Note: the PDK is modified. The flow below ran on IHP SG13G2 with a modified .lib file, in which the cells' delays, pin capacitances and power were randomly rescaled. The results are therefore not those of the original IHP SG13G2. The other PDK files (.lef, .gds, wire RC) are unchanged.

<file path="src/rtl/hazard_scoreboard_if.sv">
// Decode-side hazard interface: decode instruction fields and redirect in,
// stall/flush/forward controls and the stall-cycle counter out.
interface hazard_scoreboard_if #(
   parameter int AW    = 5,
   parameter int CNT_W = 16
);
   logic             id_valid;
   logic [AW-1:0]    id_ra;
   logic [AW-1:0]    id_rb;
   logic             id_use_a;
   logic             id_use_b;
   logic [AW-1:0]    id_wa;
   logic             id_we;
   logic             id_is_load;
   logic             ex_redirect;
   logic             stall;
   logic             flush;
   logic [1:0]       fwd_a;
   logic [1:0]       fwd_b;
   logic [CNT_W-1:0] stall_cycles;

   modport master (
      output id_valid, id_ra, id_rb, id_use_a, id_use_b,
             id_wa, id_we, id_is_load, ex_redirect,
      input  stall, flush, fwd_a, fwd_b, stall_cycles
   );

   modport slave (
      input  id_valid, id_ra, id_rb, id_use_a, id_use_b,
             id_wa, id_we, id_is_load, ex_redirect,
      output stall, flush, fwd_a, fwd_b, stall_cycles
   );
endinterface

</file>
<file path="src/rtl/hazard_scoreboard.sv">
// Hazard and forwarding controller for the 5-stage pipeline.
// Tracks in-flight register writers in a shift-register scoreboard, raises
// stall for load-use and unforwardable RAW hazards, flush on EX redirect,
// and registers the EX operand forwarding selects.
// Optional feature macro: HAZARD_FORWARDING_EN (defined = MEM/WB forwarding
// enabled; undefined = every in-flight writer before WB stalls decode).
// The WB slot is not stored: the regfile is write-first, so a writer in WB
// can never cause a hazard and only slots 0..DEPTH-2 need tracking.
module hazard_scoreboard #(
   parameter int AW    = 5,
   parameter int DEPTH = 3,
   parameter int CNT_W = 16
) (
   input logic                clk,
   input logic                rst,
   hazard_scoreboard_if.slave bus
);

   localparam int TRACK = DEPTH - 1;

   logic [TRACK-1:0] slot_valid_q, slot_valid_d;
   logic [TRACK-1:0] slot_we_q, slot_we_d;
   logic [TRACK-1:0] slot_load_q, slot_load_d;
   logic [AW-1:0]    slot_wa_q [TRACK];
   logic [AW-1:0]    slot_wa_d [TRACK];

   logic [TRACK-1:0] match_a, match_b;
   logic             stall_a, stall_b;
   logic             stall_int;
   logic             enter;

   logic [CNT_W-1:0] stall_cycles_q, stall_cycles_d;

`ifdef HAZARD_FORWARDING_EN
   logic [1:0] sel_a, sel_b;
   logic [1:0] fwd_a_q, fwd_a_d, fwd_b_q, fwd_b_d;
`endif

   // Compare each used, non-zero decode source against every tracked writer
   always_comb begin
      match_a = '0;
      match_b = '0;
      for (int k = 0; k < TRACK; k++) begin
         match_a[k] = bus.id_valid & bus.id_use_a & slot_valid_q[k] & slot_we_q[k]
                      & (slot_wa_q[k] == bus.id_ra) & (bus.id_ra != '0);
         match_b[k] = bus.id_valid & bus.id_use_b & slot_valid_q[k] & slot_we_q[k]
                      & (slot_wa_q[k] == bus.id_rb) & (bus.id_rb != '0);
      end
   end

   // Resolve per-source hazards; youngest matching writer decides the outcome
   always_comb begin
      stall_a = match_a[0] & slot_load_q[0];
      stall_b = match_b[0] & slot_load_q[0];
`ifdef HAZARD_FORWARDING_EN
      sel_a = 2'd0;
      sel_b = 2'd0;
      if (match_a[0]) begin
         sel_a = 2'd1;
      end else if (match_a[1]) begin
         sel_a = 2'd2;
      end else begin
         stall_a = |(match_a >> 2);
      end
      if (match_b[0]) begin
         sel_b = 2'd1;
      end else if (match_b[1]) begin
         sel_b = 2'd2;
      end else begin
         stall_b = |(match_b >> 2);
      end
`else
      stall_a = stall_a | (|match_a);
      stall_b = stall_b | (|match_b);
`endif
      stall_int = bus.id_valid & (stall_a | stall_b) & ~bus.ex_redirect;
      enter     = bus.id_valid & ~stall_int & ~bus.ex_redirect;
   end

   // Advance the scoreboard: older slots shift, slot 0 takes decode or a bubble
   always_comb begin
      slot_valid_d    = slot_valid_q << 1;
      slot_we_d       = slot_we_q << 1;
      slot_load_d     = slot_load_q << 1;
      slot_valid_d[0] = enter;
      slot_we_d[0]    = enter & bus.id_we;
      slot_load_d[0]  = enter & bus.id_is_load;
      slot_wa_d[0]    = enter ? bus.id_wa : '0;
      for (int k = 1; k < TRACK; k++) begin
         slot_wa_d[k] = slot_wa_q[k-1];
      end
   end

   // Saturating count of stalled cycles
   always_comb begin
      stall_cycles_d = stall_cycles_q;
      if (stall_int && (stall_cycles_q != '1)) begin
         stall_cycles_d = stall_cycles_q + CNT_W'(1);
      end
   end

   // Scoreboard and counter state
   always_ff @(posedge clk or posedge rst) begin
      if (rst) begin
         slot_valid_q   <= '0;
         slot_we_q      <= '0;
         slot_load_q    <= '0;
         slot_wa_q      <= '{default: '0};
         stall_cycles_q <= '0;
      end else begin
         slot_valid_q   <= slot_valid_d;
         slot_we_q      <= slot_we_d;
         slot_load_q    <= slot_load_d;
         slot_wa_q      <= slot_wa_d;
         stall_cycles_q <= stall_cycles_d;
      end
   end

`ifdef HAZARD_FORWARDING_EN
   // Selects follow the instruction into EX; a bubble entering EX reads the regfile
   always_comb begin
      fwd_a_d = enter ? sel_a : 2'd0;
      fwd_b_d = enter ? sel_b : 2'd0;
   end

   // Registered forwarding selects, stable for the whole EX cycle
   always_ff @(posedge clk or posedge rst) begin
      if (rst) begin
         fwd_a_q <= 2'd0;
         fwd_b_q <= 2'd0;
      end else begin
         fwd_a_q <= fwd_a_d;
         fwd_b_q <= fwd_b_d;
      end
   end

   assign bus.fwd_a = fwd_a_q;
   assign bus.fwd_b = fwd_b_q;
`else
   assign bus.fwd_a = 2'd0;
   assign bus.fwd_b = 2'd0;
`endif

   assign bus.stall        = stall_int;
   assign bus.flush        = bus.ex_redirect;
   assign bus.stall_cycles = stall_cycles_q;

endmodule

</file>
<file path="src/flat_wrapper.sv">
// flat-port wrapper written by rule: the top's interface ports become plain ports
module hazard_scoreboard_flat 
#(
   parameter int AW    = 5,
   parameter int DEPTH = 3,
   parameter int CNT_W = 16
)
  (clk, rst, bus_id_valid, bus_id_ra, bus_id_rb, bus_id_use_a, bus_id_use_b, bus_id_wa, bus_id_we, bus_id_is_load, bus_ex_redirect, bus_stall, bus_flush, bus_fwd_a, bus_fwd_b, bus_stall_cycles);
  hazard_scoreboard_if #(.AW(AW), .CNT_W(CNT_W)) bus_i ();
  input logic clk;
  input logic rst;
  input wire logic [$bits(bus_i.id_valid)-1:0] bus_id_valid;
  input wire logic [$bits(bus_i.id_ra)-1:0] bus_id_ra;
  input wire logic [$bits(bus_i.id_rb)-1:0] bus_id_rb;
  input wire logic [$bits(bus_i.id_use_a)-1:0] bus_id_use_a;
  input wire logic [$bits(bus_i.id_use_b)-1:0] bus_id_use_b;
  input wire logic [$bits(bus_i.id_wa)-1:0] bus_id_wa;
  input wire logic [$bits(bus_i.id_we)-1:0] bus_id_we;
  input wire logic [$bits(bus_i.id_is_load)-1:0] bus_id_is_load;
  input wire logic [$bits(bus_i.ex_redirect)-1:0] bus_ex_redirect;
  output wire logic [$bits(bus_i.stall)-1:0] bus_stall;
  output wire logic [$bits(bus_i.flush)-1:0] bus_flush;
  output wire logic [$bits(bus_i.fwd_a)-1:0] bus_fwd_a;
  output wire logic [$bits(bus_i.fwd_b)-1:0] bus_fwd_b;
  output wire logic [$bits(bus_i.stall_cycles)-1:0] bus_stall_cycles;
  assign bus_i.id_valid = bus_id_valid;
  assign bus_i.id_ra = bus_id_ra;
  assign bus_i.id_rb = bus_id_rb;
  assign bus_i.id_use_a = bus_id_use_a;
  assign bus_i.id_use_b = bus_id_use_b;
  assign bus_i.id_wa = bus_id_wa;
  assign bus_i.id_we = bus_id_we;
  assign bus_i.id_is_load = bus_id_is_load;
  assign bus_i.ex_redirect = bus_ex_redirect;
  assign bus_stall = bus_i.stall;
  assign bus_flush = bus_i.flush;
  assign bus_fwd_a = bus_i.fwd_a;
  assign bus_fwd_b = bus_i.fwd_b;
  assign bus_stall_cycles = bus_i.stall_cycles;
  hazard_scoreboard #(.AW(AW), .DEPTH(DEPTH), .CNT_W(CNT_W)) u_core (.clk(clk), .rst(rst), .bus(bus_i));
endmodule
</file>
<file path="config.mk">
export PLATFORM = ihp-sg13g2
export DESIGN_NAME = hazard_scoreboard_flat
export DESIGN_NICKNAME = d
export VERILOG_FILES = /design/src/rtl/hazard_scoreboard_if.sv /design/src/rtl/hazard_scoreboard.sv /design/src/flat_wrapper.sv
export SDC_FILE = /design/constraint.sdc
export NUM_CORES = 1
export LEC_CHECK = 0
export ABC_AREA = 1
export BUFFER_PORTS_ARGS = -buffer_cell sg13g2_buf_4
export CAP_MARGIN = 0
export CORE_ASPECT_RATIO = 1.2
export CORE_MARGIN = 20
export CORE_UTILIZATION = 35
export CTS_BUF_LIST = sg13g2_buf_8
export CTS_CLUSTER_SIZE = 7
export DETAILED_ROUTE_END_ITERATION = 10
export LIB_FILES = /design/modified/sg13g2_stdcell_typ_1p20V_25C.lib
export RECOVER_POWER = 100
export SYNTH_ARGS = -nofsm -noshare
export SYNTH_HDL_FRONTEND = slang
export SYNTH_SLANG_ARGS = --single-unit
</file>
<file path="constraint.sdc">
create_clock -name clk -period 1.27 [get_ports clk]
set_input_delay 0.254 -clock clk [delete_from_list [all_inputs] [get_ports clk]]
set_output_delay 0.254 -clock clk [all_outputs]
set_load 0.02 [all_outputs]
</file>
<file path="ihp-sg13g2_excerpts/config.mk">
# Some lines of ihp-sg13g2/config.mk
# The design's config.mk overrides what is set with ?=.
export DONT_USE_CELLS += \
sg13g2_lgcp_1 \
sg13g2_sighold \
sg13g2_slgcp_1 \
sg13g2_dfrbp_2
export IO_PLACER_V ?= Metal2
export IO_PLACER_H ?= Metal3
export CORE_MARGIN ?= 17.5
export PLACE_DENSITY ?= 0.65
export MIN_ROUTING_LAYER    ?= Metal2
export MAX_ROUTING_LAYER    ?= Metal5
</file>
<file path="ihp-sg13g2_excerpts/tech.lef">
# Some lines of ihp-sg13g2/lef/sg13g2_tech.lef
LAYER Metal2
  TYPE ROUTING ;
  DIRECTION VERTICAL ;
  PITCH 0.48 ;
  WIDTH 0.20 ;
END Metal2
LAYER Metal3
  TYPE ROUTING ;
  DIRECTION HORIZONTAL ;
  PITCH 0.42 ;
  WIDTH 0.20 ;
END Metal3
LAYER Metal4
  TYPE ROUTING ;
  DIRECTION VERTICAL ;
  PITCH 0.48 ;
  WIDTH 0.20 ;
END Metal4
LAYER Metal5
  TYPE ROUTING ;
  DIRECTION HORIZONTAL ;
  PITCH 0.42 ;
  WIDTH 0.20 ;
END Metal5
# Some lines of ihp-sg13g2/lef/sg13g2_stdcell.lef
SITE CoreSite
  CLASS CORE ;
  SIZE 0.48 BY 3.78 ;
END CoreSite
</file>
<file path="ihp-sg13g2_excerpts/setRC.tcl">
# Some lines of ihp-sg13g2/setRC.tcl
# kohm/um and pF/um, for estimates until the routed wires are extracted.
set_layer_rc -layer Metal2 -resistance 2.53519E-03 -capacitance 1.69121E-04
set_layer_rc -layer Metal3 -resistance 1.54329E-03 -capacitance 1.82832E-04
set_layer_rc -layer Metal4 -resistance 6.31424E-04 -capacitance 1.66454E-04
set_layer_rc -layer Metal5 -resistance 6.84051E-04 -capacitance 8.57431E-05
set_wire_rc -signal -resistance 2.07259E-03 -capacitance 1.73072E-04
set_wire_rc -clock -resistance 2.48603E-03 -capacitance 1.44812E-04
</file>
<file path="ihp-sg13g2_excerpts/modified/cells.lib">
/* Modified .lib (not the original IHP SG13G2 values) */
/* Excerpt of the modified library that the flow read. Cells: for some kinds of gate, the type with
   the most total area after synthesis of run 1. Some cells of the worst setup path after layout of
   run 1 are included. Delay tables are given for some arcs of that path, cut to the rows and
   columns near its slews and loads. Where several tables fit an arc's edges, the slowest sets its
   delay; tables that set no delay on this path are left out. The other tables are samples, cut to
   their first index points. Other cells, attributes and tables are omitted. */
/* /design/modified/sg13g2_stdcell_typ_1p20V_25C.lib (modified) */
library (sg13g2_stdcell_typ_1p20V_25C) {
  delay_model : table_lookup;
  capacitive_load_unit (1,pf);
  leakage_power_unit : "1pW";
  time_unit : "1ns";
  voltage_unit : "1V";
  nom_voltage : 1.2;
  power_lut_template (POWER_7x7ds1) {
    variable_1 : input_transition_time;
    variable_2 : total_output_net_capacitance;
  }
  lu_table_template (TIMING_DELAY_7x7ds1) {
    variable_1 : input_net_transition;
    variable_2 : total_output_net_capacitance;
  }
  power_lut_template (passive_POWER_7x1ds1) {
    variable_1 : input_transition_time;
  }
  cell (sg13g2_a21oi_1) {
    area : 9.072;
    cell_leakage_power : 77.8444;
    pin (Y) {
      direction : "output";
      function : "!((A1*A2)+B1)";
      timing () {
        related_pin : "A1";
        timing_sense : negative_unate;
        timing_type : combinational;
        cell_rise (TIMING_DELAY_7x7ds1) {
          index_1 ("0.0186, 0.0966, 0.174");
          index_2 ("0.001, 0.0234, 0.039");
          values ( \
            "0.0445647, 0.169768, 0.255299", \
            "0.0690154, 0.200604, 0.286538", \
            "0.0823998, 0.226529, 0.313557" \
          );
        }
      }
    }
    pin (A1) {
      direction : "input";
      capacitance : 0.00298378;
      rise_capacitance : 0.00295606;
      fall_capacitance : 0.0030115;
    }
    pin (A2) {
      direction : "input";
      capacitance : 0.003019;
      rise_capacitance : 0.00306486;
      fall_capacitance : 0.00297313;
    }
    pin (B1) {
      direction : "input";
      capacitance : 0.00284951;
      rise_capacitance : 0.00291931;
      fall_capacitance : 0.00277971;
    }
  }
  cell (sg13g2_and3_1) {
    area : 12.7008;
    cell_leakage_power : 165.728;
    pin (X) {
      direction : "output";
      function : "(A*B*C)";
      timing () {
        related_pin : "A";
        timing_sense : positive_unate;
        timing_type : combinational;
        cell_rise (TIMING_DELAY_7x7ds1) {
          index_1 ("0.0186, 0.0966, 0.174");
          index_2 ("0.001, 0.0234");
          values ( \
            "0.0809104, 0.148957", \
            "0.10953, 0.178036", \
            "0.130364, 0.200252" \
          );
        }
      }
    }
    pin (A) {
      direction : "input";
      capacitance : 0.00301751;
      rise_capacitance : 0.00300903;
      fall_capacitance : 0.00302597;
    }
    pin (B) {
      direction : "input";
      capacitance : 0.00299215;
      rise_capacitance : 0.00304227;
      fall_capacitance : 0.00294203;
    }
    pin (C) {
      direction : "input";
      capacitance : 0.00300175;
      rise_capacitance : 0.00306617;
      fall_capacitance : 0.00293734;
    }
  }
  cell (sg13g2_buf_1) {
    area : 7.2576;
    cell_leakage_power : 116.936;
    pin (X) {
      direction : "output";
      function : "A";
    }
    pin (A) {
      direction : "input";
      capacitance : 0.00269343;
      rise_capacitance : 0.00272835;
      fall_capacitance : 0.00265852;
    }
  }
  cell (sg13g2_buf_4) {
    area : 14.5152;
    pin (X) {
      direction : "output";
      function : "A";
      timing () {
        related_pin : "A";
        timing_sense : positive_unate;
        timing_type : combinational;
        cell_rise (TIMING_DELAY_7x7ds1) {
          index_1 ("0.0186, 0.0966, 0.174");
          index_2 ("0.001, 0.0936");
          values ( \
            "0.0637764, 0.131825", \
            "0.101306, 0.170419", \
            "0.127862, 0.199201" \
          );
        }
      }
    }
    pin (A) {
      direction : "input";
      capacitance : 0.00440556;
      rise_capacitance : 0.00459245;
      fall_capacitance : 0.00421868;
    }
  }
  cell (sg13g2_dfrbpq_1) {
    area : 48.9888;
    cell_leakage_power : 551.357;
    pin (Q) {
      direction : "output";
      function : "IQ";
      timing () {
        related_pin : "CLK";
        timing_sense : non_unate;
        timing_type : rising_edge;
        cell_rise (TIMING_DELAY_7x7ds1) {
          index_1 ("0.0186, 0.0966, 0.174");
          index_2 ("0.001, 0.0234");
          values ( \
            "0.117234, 0.166167", \
            "0.145412, 0.194776", \
            "0.164664, 0.213938" \
          );
        }
      }
    }
    pin (CLK) {
      direction : "input";
      capacitance : 0.00243732;
      rise_capacitance : 0.00261303;
      fall_capacitance : 0.00223232;
      internal_power () {
        rise_power (passive_POWER_7x1ds1) {
          index_1 ("0.0186, 0.0966, 0.174");
          values ( \
            "0.0104945, 0.0101275, 0.0101526" \
          );
        }
      }
    }
    pin (D) {
      direction : "input";
      capacitance : 0.00124927;
      rise_capacitance : 0.00124039;
      fall_capacitance : 0.00125815;
    }
    pin (RESET_B) {
      direction : "input";
      capacitance : 0.00447626;
      rise_capacitance : 0.004485;
      fall_capacitance : 0.00446897;
    }
    ff (IQ,IQN) {
      clear : "RESET_B'";
      clocked_on : "CLK";
      next_state : "D";
    }
  }
  cell (sg13g2_inv_1) {
    area : 5.4432;
    cell_leakage_power : 37.8019;
    pin (Y) {
      direction : "output";
      function : "!(A)";
    }
    pin (A) {
      direction : "input";
      capacitance : 0.00326889;
      rise_capacitance : 0.00332789;
      fall_capacitance : 0.00320991;
    }
  }
  cell (sg13g2_inv_2) {
    area : 7.2576;
    pin (Y) {
      direction : "output";
      function : "!(A)";
      timing () {
        related_pin : "A";
        timing_sense : negative_unate;
        timing_type : combinational;
        cell_rise (TIMING_DELAY_7x7ds1) {
          index_1 ("0.0186, 0.0966");
          index_2 ("0.001, 0.0468, 0.078");
          values ( \
            "0.0139478, 0.0657556, 0.0994882", \
            "0.0262575, 0.0988385, 0.133924" \
          );
        }
      }
    }
    pin (A) {
      direction : "input";
      capacitance : 0.00646936;
      rise_capacitance : 0.0065851;
      fall_capacitance : 0.00635362;
    }
  }
  cell (sg13g2_nand2_1) {
    area : 7.2576;
    cell_leakage_power : 77.9958;
    pin (Y) {
      direction : "output";
      function : "!(A*B)";
      internal_power () {
        related_pin : "B";
        rise_power (POWER_7x7ds1) {
          index_1 ("0.0186, 0.0966");
          index_2 ("0.001, 0.0234");
          values ( \
            "0.00274295, 0.00295042", \
            "0.00252844, 0.002759" \
          );
        }
      }
    }
    pin (A) {
      direction : "input";
      capacitance : 0.00285707;
      rise_capacitance : 0.00289836;
      fall_capacitance : 0.00281578;
    }
    pin (B) {
      direction : "input";
      capacitance : 0.00294834;
      rise_capacitance : 0.00306507;
      fall_capacitance : 0.0028316;
    }
  }
  cell (sg13g2_nand4_1) {
    area : 10.8864;
    pin (Y) {
      direction : "output";
      function : "!(A*B*C*D)";
      timing () {
        related_pin : "B";
        timing_sense : negative_unate;
        timing_type : combinational;
        cell_fall (TIMING_DELAY_7x7ds1) {
          index_1 ("0.0186, 0.0966, 0.174");
          index_2 ("0.001, 0.0234, 0.039");
          values ( \
            "0.0569786, 0.199358, 0.297226", \
            "0.0776836, 0.22498, 0.323327", \
            "0.0924288, 0.249276, 0.348346" \
          );
        }
      }
    }
    pin (A) {
      direction : "input";
      capacitance : 0.00284232;
      rise_capacitance : 0.00287345;
      fall_capacitance : 0.00281118;
    }
    pin (B) {
      direction : "input";
      capacitance : 0.00298024;
      rise_capacitance : 0.00307591;
      fall_capacitance : 0.00288455;
    }
    pin (C) {
      direction : "input";
      capacitance : 0.00299878;
      rise_capacitance : 0.00310704;
      fall_capacitance : 0.00289052;
    }
    pin (D) {
      direction : "input";
      capacitance : 0.00296935;
      rise_capacitance : 0.00309006;
      fall_capacitance : 0.00284865;
    }
  }
  cell (sg13g2_nor2_1) {
    area : 7.2576;
    cell_leakage_power : 46.4372;
    pin (Y) {
      direction : "output";
      function : "!(A+B)";
      timing () {
        related_pin : "B";
        timing_sense : negative_unate;
        timing_type : combinational;
        cell_rise (TIMING_DELAY_7x7ds1) {
          index_1 ("0.0186, 0.0966");
          index_2 ("0.001, 0.0234, 0.039");
          values ( \
            "0.0322538, 0.152774, 0.234759", \
            "0.0530697, 0.184901, 0.266977" \
          );
        }
      }
    }
    pin (A) {
      direction : "input";
      capacitance : 0.00325353;
      rise_capacitance : 0.00322303;
      fall_capacitance : 0.00328402;
    }
    pin (B) {
      direction : "input";
      capacitance : 0.00312339;
      rise_capacitance : 0.00320226;
      fall_capacitance : 0.00304451;
    }
  }
  cell (sg13g2_o21ai_1) {
    area : 9.072;
    cell_leakage_power : 89.9144;
    pin (Y) {
      direction : "output";
      function : "!((A1+A2)*B1)";
      timing () {
        related_pin : "A1";
        timing_sense : negative_unate;
        timing_type : combinational;
        cell_rise (TIMING_DELAY_7x7ds1) {
          index_1 ("0.0186, 0.0966");
          index_2 ("0.001, 0.0234");
          values ( \
            "0.0842203, 0.28177", \
            "0.120139, 0.3226" \
          );
        }
      }
    }
    pin (A1) {
      direction : "input";
      capacitance : 0.00330412;
      rise_capacitance : 0.0033949;
      fall_capacitance : 0.00321334;
    }
    pin (A2) {
      direction : "input";
      capacitance : 0.00327379;
      rise_capacitance : 0.00345699;
      fall_capacitance : 0.00309059;
    }
    pin (B1) {
      direction : "input";
      capacitance : 0.00314544;
      rise_capacitance : 0.00323363;
      fall_capacitance : 0.00305725;
    }
  }
  cell (sg13g2_tielo) {
    area : 7.2576;
    cell_leakage_power : 61.3189;
    pin (L_LO) {
      direction : "output";
      function : "0";
    }
  }
  cell (sg13g2_xor2_1) {
    area : 14.5152;
    cell_leakage_power : 103.498;
    pin (X) {
      direction : "output";
      function : "(A^B)";
      timing () {
        related_pin : "B";
        timing_sense : positive_unate;
        timing_type : combinational;
        when : "!A";
        cell_fall (TIMING_DELAY_7x7ds1) {
          index_1 ("0.0186, 0.0966");
          index_2 ("0.001, 0.0234, 0.039");
          values ( \
            "0.0744873, 0.130526, 0.162902", \
            "0.103204, 0.160571, 0.193224" \
          );
        }
      }
      internal_power () {
        related_pin : "B";
        rise_power (POWER_7x7ds1) {
          index_1 ("0.0186, 0.0966");
          index_2 ("0.001, 0.0234");
          values ( \
            "0.0071989, 0.00677472", \
            "0.00649292, 0.00643668" \
          );
        }
      }
    }
    pin (A) {
      direction : "input";
      capacitance : 0.00545801;
      rise_capacitance : 0.00552297;
      fall_capacitance : 0.00539304;
    }
    pin (B) {
      direction : "input";
      capacitance : 0.00487883;
      rise_capacitance : 0.00495593;
      fall_capacitance : 0.00480173;
    }
  }
}
</file>
The following results are with the modified .lib, not the original.
# Word-level counts from Yosys, hierarchy flattened
# Index checks and enable logic that the tools add are counted.
# classes
n_addsub	1
eq_ne	5
n_mux	1
bitwise	31
reduce_logical	5
# op_table
cell	n
bitwise AND 1 bit	26
== test 5 bit	4
adder 16 x 1 -> 16 bit, second input constant	1
!= test 16 bit, second input constant	1
nonzero test 5 bit	2
2-to-1 mux 5 bit	1
OR reduction 2 bit	2
OR 1 bit	3
NOT 1 bit	2
logical AND 1 bit	1
# totals
reg_bits	31
inputBits	23

# Logic depth before layout (Yosys ltp)
# Gate-level depths: netlist of run 1.
# logic_depth
word_depth	14
mapped_depth	15
mapped_depth_nobuf	14

# Worst setup path before layout of run 1
# OpenSTA, ideal clock, no wires.
# synth_path
kind	reg2reg
from	reg u_core.stall_cycles_q[0], in the netlist u_core.bus.stall_cycles[0]
to	reg u_core.stall_cycles_q[2], in the netlist u_core.bus.stall_cycles[2]
arrival_time_ps	1203
path_slack_ps	-20
path_stages_with_launch	12
synth_period_minus_slack_ps	1290
path_cell_list	dfrbpq_1 > nand3_1 > nor2b_2 > nand4_1 > nor2b_2 > nand4_1 > nor2b_2 > nand3_1 > nand2_2 > buf_4 > nand2_1 > nand2_1
# synth_via
elab_chain_len	2
elab_cells_between_ends	3
# synth_rtl
element	line_no	rtl
from (decl)	hazard_scoreboard.sv:32	logic [CNT_W-1:0] stall_cycles_q, stall_cycles_d;
from (signal assigned)	hazard_scoreboard.sv:115	stall_cycles_q <= stall_cycles_d;
parallel branches: the longest is 2 deep, another holds adder 16 x 1 -> 16 bit	--	
# Parallel ways; which one is timed is not known.
# A chain may end at the register's enable or synchronous reset.

# Worst setup path after layout of run 1
# layout_path
from	in bus_id_rb[3]
to	out bus_stall
# layout_via
elab_chain_len	8
elab_cells_between_ends	13
# layout_rtl
element	line_no	rtl
from (decl)	flat_wrapper.sv:14	input wire logic [$bits(bus_i.id_rb)-1:0] bus_id_rb;
== test 5 bit	hazard_scoreboard.sv:47	& (slot_wa_q[k] == bus.id_rb) & (bus.id_rb != '0);
bitwise AND 1 bit (2 in a row)	hazard_scoreboard.sv:47	
bitwise AND 1 bit / OR reduction 2 bit (equally long branches)	hazard_scoreboard.sv:54, hazard_scoreboard.sv:74	
OR 1 bit (*)	hazard_scoreboard.sv:74	stall_b = stall_b | (|match_b);
OR 1 bit (*)	hazard_scoreboard.sv:76	stall_int = bus.id_valid & (stall_a | stall_b) & ~bus.ex_redirect;
bitwise AND 1 bit (*) (2 in a row)	hazard_scoreboard.sv:76	
to (decl)	flat_wrapper.sv:21	output wire logic [$bits(bus_i.stall)-1:0] bus_stall;
# Mark *: on every way between the ends. The rest lies on a longest branch, timed or not.

# Cells and area after synthesis of run 1, for the excerpt's cell types
# synth_cells_by_type
lib_cell	n	area_um2
dfrbpq_1	30	1469.7
nand2_1	56	406.4
xor2_1	11	159.7
inv_1	18	98.0
nand4_1	8	87.1
nor2_1	10	72.6
a21oi_1	6	54.4
o21ai_1	6	54.4
buf_1	6	43.5
buf_4	2	29.0
and3_1	1	12.7
inv_2	1	7.3
tielo	1	7.3
types not in the excerpt (10)	42	446.3
total	198	2948.4

# Slew, load and delay along the final worst setup path of run 1
# With extracted wires. A load is pins plus wire; the timer also models wire resistance, so a delay can differ from the table's value at that load.
# layout_path_start
kind	in2out
port_arrival_ns	0.2540
# layout_arcs
lib_cell	pins	edge_in_out	wire_delay_in_ns	in_slew_ns	fanout	output_load_pF	arc_delay_ns	t_out_ns
buf_1	A -> X	fall -> fall	0.0000	0.0001	4	0.0203	0.0827	0.3368
xor2_1	B -> X	fall -> fall	0.0002	0.0634	1	0.0046	0.1000	0.4370
nor2_1	B -> Y	fall -> rise	0.0001	0.0523	1	0.0035	0.0554	0.4925
nand4_1	B -> Y	rise -> fall	0.0000	0.0480	1	0.0058	0.0959	0.5884
nand2_1	B -> Y	fall -> rise	0.0000	0.0818	1	0.0049	0.0486	0.6371
nand2b_1	B -> Y	rise -> fall	0.0000	0.0355	2	0.0082	0.0591	0.6962
nand2_1	B -> Y	fall -> rise	0.0001	0.0481	1	0.0066	0.0430	0.7393
nand2_2	A -> Y	rise -> fall	0.0001	0.0351	2	0.0115	0.0450	0.7843
inv_2	A -> Y	fall -> rise	0.0001	0.0377	4	0.0187	0.0388	0.8232
buf_4	A -> X	rise -> rise	0.0003	0.0366	1	0.0221	0.0878	0.9114
# layout_capture
arrival_time_ns	0.9117
t_required_ns	1.0160
path_slack_ns	0.1043

The following results are with the modified .lib, not the original.
==> metrics.md, run 1 <==
| Metric | Value |
|---|---|
| CTS tree | built |
| Largest net degree at the start of global routing | 9 |
| Hold Path End | u_core.slot_valid_q[1] |
| Post-Syn Instances | 198 |
| Slowest CP cell | xor2_1 |
| WP depth | 10 |
| Multi-input gate area | 1310 um^2 |
| Post-Place Cells | 250 |
| Total power | 2.42 mW |
| Final Non-Filler Cells | 269 |
| Final Core Density | 48.1% |
| Simple-Gate Fraction of Synth Area | 30.4% |
| RD Place Congestion | 0.508 |
| Required time of the critical path | 1.02 ns |
| Most used cell, CP | nand2_1 |
| DR pass1 iterations | 4 |
| Largest family of logic cells by synthesized area | simple AND/OR/NAND/NOR gates |
| Status | finished, final reports clean |
| Crit start category | input pin |
| Final period util | 91.8% |
| Hold path cells | 0 |
| FF+latch count, synth | 30 |
| Cell family with most CP delay | simple AND/OR/NAND/NOR gates |
| Worst stage delay on the critical path | 0.10 ns |
| Vias per cell | 5.13 |
| Reg2reg setup slack | 0.11 ns |
| TNS Setup | 0 ns |
| Fin nets | 287 |
| Avg Inst Size Synth | 14.9 um^2 |
| R2R cell count | 10 |
| First-pass GRT wire length | 8450 um |
| Critical Path AT | 0.91 ns |
| Max-fanout violation count | 0 |
| Clk sink count | 30 |
| XOR/XNOR share of the synthesized area | 9.35% |
| Final worst path period need | 1.17 ns |
| Cells along the critical path | buf_1 -> xor2_1 -> nor2_1 -> nand4_1 -> nand2_1 -> nand2b_1 -> nand2_1 -> nand2_2 -> inv_2 -> buf_4 |
| I/O pin count | 45 |
| Clock transition at path regs | 0.02 ns |
| CP Class | input pin to primary output |
| DR vias | 1380 |
| Initial antenna violation count | 0 |
| Mux cell area share after synthesis | 0% |
| Share of layout cells above drive strength 1 | 17.1% |
| PortBufs | 39 |
| Achievable frequency | 858 MHz |
| Final Cell Area | 3800 um^2 |
| Metal3 routed WL | 2320 um |
| Number of inserted diodes | 0 |
| RSZ-0062 raised after global routing | false |
| Drc violations | 0 |
| WL Metal2 | 3170 um |
| Hold Startpoint | u_core.slot_valid_q[0] |
| Root Buffer | buf_8 |
| Cell variety after synth | 23 |
| Sequential Area | 1480 um^2 |
| Well Taps | 0 |
| Worst Path Max Fanout | 4 |
| Initial drt markers | 59 |
| Endpoints failing setup | 0 |
| Hold Buf Count CTS | 0 |
| Max-slew violations | 0 |
| Die height | 141 um |
| Clk_skew | 0.00421 ns |
| Die area | 17400 um^2 |
| Core area | 7890 um^2 |
| Die Wd | 124 um |
| Dpl hpwl | 4600 um |
| Worst path bufs/invs | 3 |
| Worst slew pin tran | 0.176 ns |
| Detail Route Metal4 WL | 114 um |
| Ys Warns | 1 |
| CTS Buffer Depth | 2 |
| Cell Rows | 25 |
| CP Capture Type | primary output |
| Tot GR Track Use | 4.50% |
| Fillers | 484 |
| Pleak | 285 nW |
| DRT Wirelength | 5600 um |
| H-tree level count | 3 |
| Peak VDD IR | 6240 uV |
| Vias in the first global route | 1370 |
| Clock latency at the later pin of the worst-skew pair | 0.15 ns |
| Area growth from synthesis to layout | 28.7% |
| Cts bufs inserted | 9 |
| Drt wl/cell | 20.8 um |
| Most common cell after layout, fill and taps aside | nand2_1 |
| PwrDens | 638 nW/um^2 |
| Total gr overflow | 0 |
| Sequential share of the synthesized area | 49.8% |
| Final ANT Viol Nets | 0 |
| Relative slew slack | 93.0% |
| Compound-Gate Fraction of Synth Area | 4.12% |
| Reg2Reg Launch Point | u_core.bus.stall_cycles[2] |
| Reg2reg end | u_core.bus.stall_cycles[0] |
| Dpl cell area | 3640 um^2 |
| Initial Utilization | 37.4% |
| Max Cap Viol | 0 |
| Min-delay worst type | flip-flop to flip-flop |
| Fin. Hold Viols | 0 |
| Most frequent cells in the layout | nand2_1, buf_1, dfrbpq_1 |
| Post-Syn Area | 2950 um^2 |
-- area by class of cell --
cell class	instances	share of cell area [%]
Multi-Input combinational cell	140	34.5
Tie cell	4	0.765
Clock inverter	7	1.00
Clock buffer	9	5.59
Timing Repair Buffer	60	16.4
Inverter	19	2.87
Sequential cell	30	38.9
-- where the power goes --
group / internal, mW / switching [mW]
sequential: 1.24 / 0.00745
clock: 0.757 / 0.285
combinational: 0.0756 / 0.0572
-- worst max-delay path by stage --
stage,to,from
after floorplan,u_core.bus.stall_cycles[6],u_core.bus.stall_cycles[0]
after global placement,bus_stall,bus_id_ra[0]
after detailed placement,bus_stall,bus_id_ra[0]
after CTS,bus_stall,bus_id_ra[0]
after global routing,bus_stall,u_core.slot_wa_q[3]
final,bus_stall,bus_id_rb[3]
-- synth_stat cells --
library cell	count	area (um^2)
nand4_1	8	87.1
a21oi_1	6	54.4
tielo	1	7.26
and3_1	1	12.7
nor4_1	1	10.9
buf_4	2	29.0
nand3_1	10	90.7
dfrbpq_1	30	1470
o21ai_1	6	54.4
buf_1	6	43.5
nor2b_1	7	63.5
nand2_2	1	10.9
nor2b_2	3	38.1
nand2_1	56	406
nor2_1	10	72.6
inv_2	1	7.26
xnor2_1	8	116
nor3_1	5	45.4
inv_1	18	98.0
a21o_1	1	12.7
xor2_1	11	160
nand2b_1	5	45.4
nand3b_1	1	12.7
-- sequential cells by signal, summed over array words and instances, names as in the netlist --
name                     count
u_core.bus.stall_cycles     16
u_core.slot_valid_q          2
u_core.slot_wa_d             5
u_core.slot_wa_q             5
u_core.slot_we_q             2
-- cells by family (layout without fill, tap and decap cells) --
family	Yosys count	count (layout)
AOI/OAI and AO/OA	13	13
xor gates and xnor gates	19	19
buffers and inverters	27	95
DFF	30	30
other	1	4
and+or+nand+nor	108	108
-- through the flow --
| step | setup WS [ns] | hold slack (ns) |
|---|---|---|
| 2_1_floorplan | 0.00724 | 0.143 |
| 3_3_place_gp | 0.00279 | 0.144 |
| 3_5_place_dp | -0.00659 | 0.145 |
| 4_1_cts | 0.0323 | 0.149 |
| 5_1_grt | 0.00217 | 0.155 |
| 6_report | 0.104 | 0.150 |
-- what timing repair did --
| action | CTS | global route |
|---|---|---|
| cloned | 0 | 0 |
| pin swaps | 0 | 1 |
| setup buffers | 0 | 3 |
| gates resized for setup | 1 | 5 |
| endpoints found under the setup margin | 1 | 12 |
-- metal layers --
layer | vias to the layer above | track usage, % | part of all wire [%]
Metal4 | 0 | 0 | 2.0
Metal2 | 582 | 12.0 | 57
Metal1 | 781 | - | -
Metal5 | - | 0 | 0
Metal3 | 17 | 6.72 | 41
Note: power is estimated with default switching activity, not from simulation.
==> run 2: changes to the inputs <==
--- a/config.mk
+++ b/config.mk
@@ -11,9 +11,10 @@
 export CORE_ASPECT_RATIO = 1.2
 export CORE_MARGIN = 20
-export CORE_UTILIZATION = 35
+export CORE_UTILIZATION = 49
 export CTS_BUF_LIST = sg13g2_buf_8
 export CTS_CLUSTER_SIZE = 7
 export DETAILED_ROUTE_END_ITERATION = 10
 export LIB_FILES = /design/modified/sg13g2_stdcell_typ_1p20V_25C.lib
+export PLACE_DENSITY = 0.78
 export RECOVER_POWER = 100
 export SYNTH_ARGS = -nofsm -noshare
==> constraint.sdc (replaced) <==
create_clock -name clk -period 1.27 [get_ports clk]
set_input_delay 0.127 -clock clk [delete_from_list [all_inputs] [get_ports clk]]
set_output_delay 0.127 -clock clk [all_outputs]
set_load 0.02 [all_outputs]
The following results are with the modified .lib, not the original.
==> metrics.md, run 2 (synthesized netlist as in run 1, its figures left out) <==
| Metric | Value |
|---|---|
| Critical Path AT | 1.22 ns |
| Root Buffer | buf_8 |
| Status | finished, final reports clean |
| Clock latency at the later pin of the worst-skew pair | 0.16 ns |
| Drc violations | 0 |
| Clk sink count | 30 |
| Area growth from synthesis to layout | 28.0% |
| Die height | 125 um |
| Total gr overflow | 0 |
| Dpl ws | 0.0748 ns |
| Vias per cell | 5.19 |
| Fin. Hold Viols | 0 |
| RD Place Congestion | 0.517 |
| Fillers | 294 |
| Max-slew violations | 0 |
| Achievable frequency | 866 MHz |
| PortBufs | 39 |
| Largest net degree at the start of global routing | 9 |
| Most frequent cells in the layout | nand2_1, buf_1, dfrbpq_1 |
| Drt wl/cell | 20.5 um |
| Die Wd | 111 um |
| Cell Rows | 21 |
| TNS Setup | 0 ns |
| Share of layout cells above drive strength 1 | 16.0% |
| Well Taps | 0 |
| Min-delay worst type | input pin to flip-flop |
| First-pass GRT wire length | 8960 um |
| Vias in the first global route | 1449 |
| CTS tree | built |
| Fin nets | 287 |
| Relative slew slack | 92.3% |
| Endpoints failing setup | 0 |
| Peak VDD IR | 3830 uV |
| Max Cap Viol | 0 |
| CP Class | flip-flop to flip-flop |
| Clock transition at path regs | 0.02 ns |
| Number of inserted diodes | 0 |
| Core area | 5600 um^2 |
| Most used cell, CP | nor2b_2 |
| DR vias | 1396 |
| Final worst slack | 0.116 ns |
| Die area | 13800 um^2 |
| Worst stage delay on the critical path | 0.15 ns |
| CP Capture Type | flip-flop |
| Pleak | 137 nW |
| PwrDens | 643 nW/um^2 |
| DR pass1 iterations | 4 |
| I/O pin count | 45 |
| Most common cell after layout, fill and taps aside | nand2_1 |
| Initial drt markers | 59 |
| Max-fanout violation count | 0 |
| Required time of the critical path | 1.33 ns |
| H-tree level count | 3 |
| Initial antenna violation count | 0 |
| CTS Buffer Depth | 2 |
| Worst path bufs/invs | 1 |
| Dpl hpwl | 4410 um |
| Cells along the critical path | nand3_1 -> nor2b_2 -> nand4_1 -> nor2b_2 -> nand4_1 -> nor2b_2 -> nand3_1 -> nand2_2 -> buf_2 -> xnor2_1 |
| Final ANT Viol Nets | 0 |
| Slowest CP cell | dfrbpq_2 |
| Final period util | 90.9% |
| Tot GR Track Use | 5.90% |
| Max FFs per register | 16 |
| Clk_skew | 0.00347 ns |
| Initial Utilization | 52.6% |
| Worst Path Max Fanout | 7 |
| Worst slew pin tran | 0.194 ns |
| Cts bufs inserted | 9 |
| Final worst path period need | 1.15 ns |
| Cell family with most CP delay | simple AND/OR/NAND/NOR gates |
| Crit start category | flip-flop |
| DRT Wirelength | 5530 um |
run 2: cell types whose count changed in the layout (fill, tap and decap cells not counted):
cell,delta
buf_4,+2
buf_8,-2
inv_1,+2
inv_2,-2
nand2_1,+1
nand2_2,-1
nor2b_1,+1
nor2b_2,-1
nor3_1,-1
nor3_2,+1
run 2: final timing paths:
| kind | endpoint | cells past startpoint | slack, ns | start |
|---|---|---|---|---|
| worst min register to register | u_core.slot_valid_q[1] | 0 | 0.15 | u_core.slot_valid_q[0] |
| worst max-delay path | u_core.bus.stall_cycles[0] | 10 | 0.12 | u_core.bus.stall_cycles[1] |
| min in group asynchronous | u_core.bus.stall_cycles[5] | 2 | 0.34 | rst |
| worst min-delay path | u_core.slot_wa_d[4] | 2 | 0.10 | bus_id_wa[4] |
| worst max register to register | u_core.bus.stall_cycles[0] | 10 | 0.12 | u_core.bus.stall_cycles[1] |
| max in group asynchronous | u_core.slot_wa_d[3] | 4 | 0.62 | rst |
run 2: per-stage QoR:
stage                     utilization (%)  power, mW  hold WS, ns  instance area (um^2)  instances
final                                67.4       2.42        0.104                  3770        269
after floorplan                         -       1.31        0.143                  2980        201
after global placement               64.2       1.38        0.144                  3590        248
after CTS                            68.6       2.44       0.0956                  3840        264
after global routing                 67.4       2.49       0.0937                  3770        269
after detailed placement             64.2       1.39        0.148                  3590        248
run 2: layer usage:
metal / global-route usage (%) / vias up / routed length [um]
Metal4: 0 / 0 / 115
Metal5: 0 / - / 0
Metal1: - / 779 / -
Metal2: 15.6 / 596 / 2980
Metal3: 8.88 / 21 / 2430
run 2: worst reg2reg max path, stage by stage, from the launching register on:
cell	delay (ns)
dfrbpq_2	0.15
nand3_1	0.09
nor2b_2	0.06
nand4_1	0.14
nor2b_2	0.08
nand4_1	0.12
nor2b_2	0.07
nand3_1	0.09
nand2_2	0.06
buf_2	0.11
xnor2_1	0.09
run 2: final cells by class:
class	count	area (um^2)	share of cell area (%)
Clock buffer	9	212	5.63
Multi-Input combinational cell	140	1310	34.7
Timing Repair Buffer	60	606	16.1
Clock inverter	7	38.1	1.01
Sequential cell	30	1480	39.1
Inverter	19	105	2.79
Tie cell	4	29.0	0.769
run 2: timing repair:
item,4_1_cts,5_1_grt
gates resized for setup,0,3
setup buffers,0,5
setup endpoints to repair,0,13
hold buffers,0,0
run 2: report_power, final:
part	internal (mW)	switching, mW
sequential	1.24	0.00719
clock	0.757	0.289
combinational	0.0763	0.0580
==> run 3: changes to the inputs <==
Clock period 1.27 ns to 0.95 ns, I/O delays scaled along.
The following results are with the modified .lib, not the original.
==> metrics.md, run 3 (synthesized netlist as in run 1, its figures left out) <==
| Metric | Value |
|---|---|
| Cell Rows | 21 |
| Well Taps | 0 |
| Vias per cell | 5.37 |
| Hold Path End | u_core.slot_wa_d[4] |
| Reg2Reg Launch Point | u_core.bus.stall_cycles[0] |
| Fillers | 247 |
| Max-slew violations | 0 |
| Clock transition at path regs | 0.02 ns |
| Tot GR Track Use | 6.93% |
| Combinational Power Share | 6.3% |
| Die Wd | 111 um |
| Sw Share | 14.9% |
| Total gr overflow | 0 |
| Root Buffer | buf_8 |
| PortBufs | 39 |
| H-tree level count | 3 |
| Clk_skew | 0.00397 ns |
| Min-delay worst type | input pin to flip-flop |
| DRT Wirelength | 6780 um |
| Multi-input gate area | 1390 um^2 |
| DR vias | 1648 |
| Detail Route Metal4 WL | 289 um |
| DR pass1 iterations | 4 |
| Achievable frequency | 837 MHz |
| Max-fanout violation count | 0 |
| RD Place Congestion | 0.514 |
| Drc violations | 0 |
| Fin nets | 327 |
| Sequential Power Share | 51.1% |
| Status | finished with violations |
| Pleak | 117 nW |
| Initial antenna violation count | 0 |
| Hold Buf Count CTS | 0 |
| Drt wl/cell | 22.1 um |
| Critical Path AT | 1.26 ns |
| Cts bufs inserted | 9 |
| Share of layout cells above drive strength 1 | 25.1% |
| Area growth from synthesis to layout | 43.1% |
| Final worst path period need | 1.19 ns |
| Final Core Density | 75.3% |
| Slowest CP cell | dfrbpq_2 |
| Initial Utilization | 52.6% |
| Required time of the critical path | 1.02 ns |
| Worst path bufs/invs | 11 |
| Final period util | 126% |
| Endpoints failing setup | 17 |
| Most frequent cells in the layout | buf_1, nand2_1, buf_4 |
| First-pass GRT wire length | 10600 um |
| Crit start category | flip-flop |
| RSZ-0062 raised after global routing | true |
| Worst slew pin tran | 0.184 ns |
| Initial drt markers | 98 |
| Reg2reg setup slack | -0.24 ns |
| Core area | 5600 um^2 |
| Max FFs per register | 16 |
| Hold Startpoint | bus_id_wa[4] |
| Die height | 125 um |
| CP Class | flip-flop to flip-flop |
| Dpl hpwl | 4720 um |
| Reg2reg end | u_core.bus.stall_cycles[3] |
| Net switching power | 0.487 mW |
| Clock Power Share | 42.6% |
| Cell family with most CP delay | buffers and inverters |
| Fin. Hold Viols | 0 |
| CTS tree | built |
| Clock latency at the later pin of the worst-skew pair | 0.15 ns |
| Final worst slack | -0.244 ns |
| PwrDens | 774 nW/um^2 |
| WL Metal2 | 3990 um |
| Relative slew slack | 92.7% |
| Number of inserted diodes | 0 |
| Final hold slack | 0.0754 ns |
| Max Cap Viol | 0 |
| Most used cell, CP | buf_1 |
| Cells along the critical path | nand3_1 -> buf_1 -> buf_1 -> buf_1 -> buf_1 -> buf_1 -> buf_1 -> buf_1 -> buf_1 -> buf_1 -> buf_1 -> buf_1 -> xnor2_1 -> nand2_1 -> nand2_1 |
| Final ANT Viol Nets | 0 |
| I/O pin count | 45 |
| Most common cell after layout, fill and taps aside | buf_1 |
| Die area | 13800 um^2 |
| WP depth | 15 |
| Worst stage delay on the critical path | 0.14 ns |
| Peak VDD IR | 7140 uV |
| CTS Buffer Depth | 2 |
| Total power | 3.27 mW |
| Cell-internal power | 2.78 mW |
| Metal3 routed WL | 2510 um |
| Vias in the first global route | 1611 |
| Failing checks | negative setup slack |
| Largest net degree at the start of global routing | 9 |
| R2R cell count | 15 |
| Clk sink count | 30 |
| Hold path cells | 2 |
| Sequential Area | 1480 um^2 |
| Worst Path Max Fanout | 2 |
| CP Capture Type | flip-flop |
## run 3: metal layers
layer	part of all wire (%)	GRT usage, %	up-vias
Metal5	0	0	-
Metal4	4.3	0.520	0
Metal3	37	8.54	68
Metal2	59	20.3	717
Metal1	-	-	863
## run 3: power by group through the flow
stage          sequential [mW]  clock, mW  combinational, mW
6_report                  1.67       1.39              0.207
5_1_grt                   1.67       1.45              0.223
4_1_cts                   1.67       1.39              0.197
3_5_place_dp              1.68          0              0.192
3_3_place_gp              1.67          0              0.191
2_1_floorplan             1.67          0             0.0832
## run 3: what timing repair did
item                                    CTS  global route
endpoints found under the setup margin   17            24
setup buffers                            22             5
hold endpoints to repair                  0             0
gates resized for setup                  16            15
pin swaps                                 9            11
## run 3: worst max-delay path by stage
stage                                              to                  startpoint  slack (ns)
final                      u_core.bus.stall_cycles[3]  u_core.bus.stall_cycles[0]       -0.24
after global routing       u_core.bus.stall_cycles[1]  u_core.bus.stall_cycles[0]       -0.33
after CTS                  u_core.bus.stall_cycles[1]  u_core.bus.stall_cycles[1]       -0.16
after detailed placement   u_core.bus.stall_cycles[4]  u_core.bus.stall_cycles[2]       -0.17
after global placement    u_core.bus.stall_cycles[14]  u_core.bus.stall_cycles[2]       -0.09
after floorplan            u_core.bus.stall_cycles[6]  u_core.bus.stall_cycles[0]       -0.31
## run 3: cell type report
cell class                      instances  share of cell area [%]
Sequential cell                        30                    35.1
Multi-Input combinational cell        140                    32.9
Timing Repair Buffer                  100                    23.0
Clock buffer                            9                    5.03
Inverter                               19                    2.67
Tie cell                                4                   0.688
Clock inverter                          5                   0.645
## run 3: metrics by stage
| stage | instances | TNS (ns) | setup slack (ns) | instance area, um^2 |
|---|---|---|---|---|
| CTS | 304 | -2.25 | -0.160 | 4270 |
| global placement | 270 | -1.32 | -0.0944 | 3800 |
| global route | 307 | -5.04 | -0.326 | 4220 |
| finish | 307 | -2.94 | -0.244 | 4220 |
| detailed placement | 270 | -2.49 | -0.172 | 3800 |
| floorplan | 201 | -4.53 | -0.313 | 3000 |
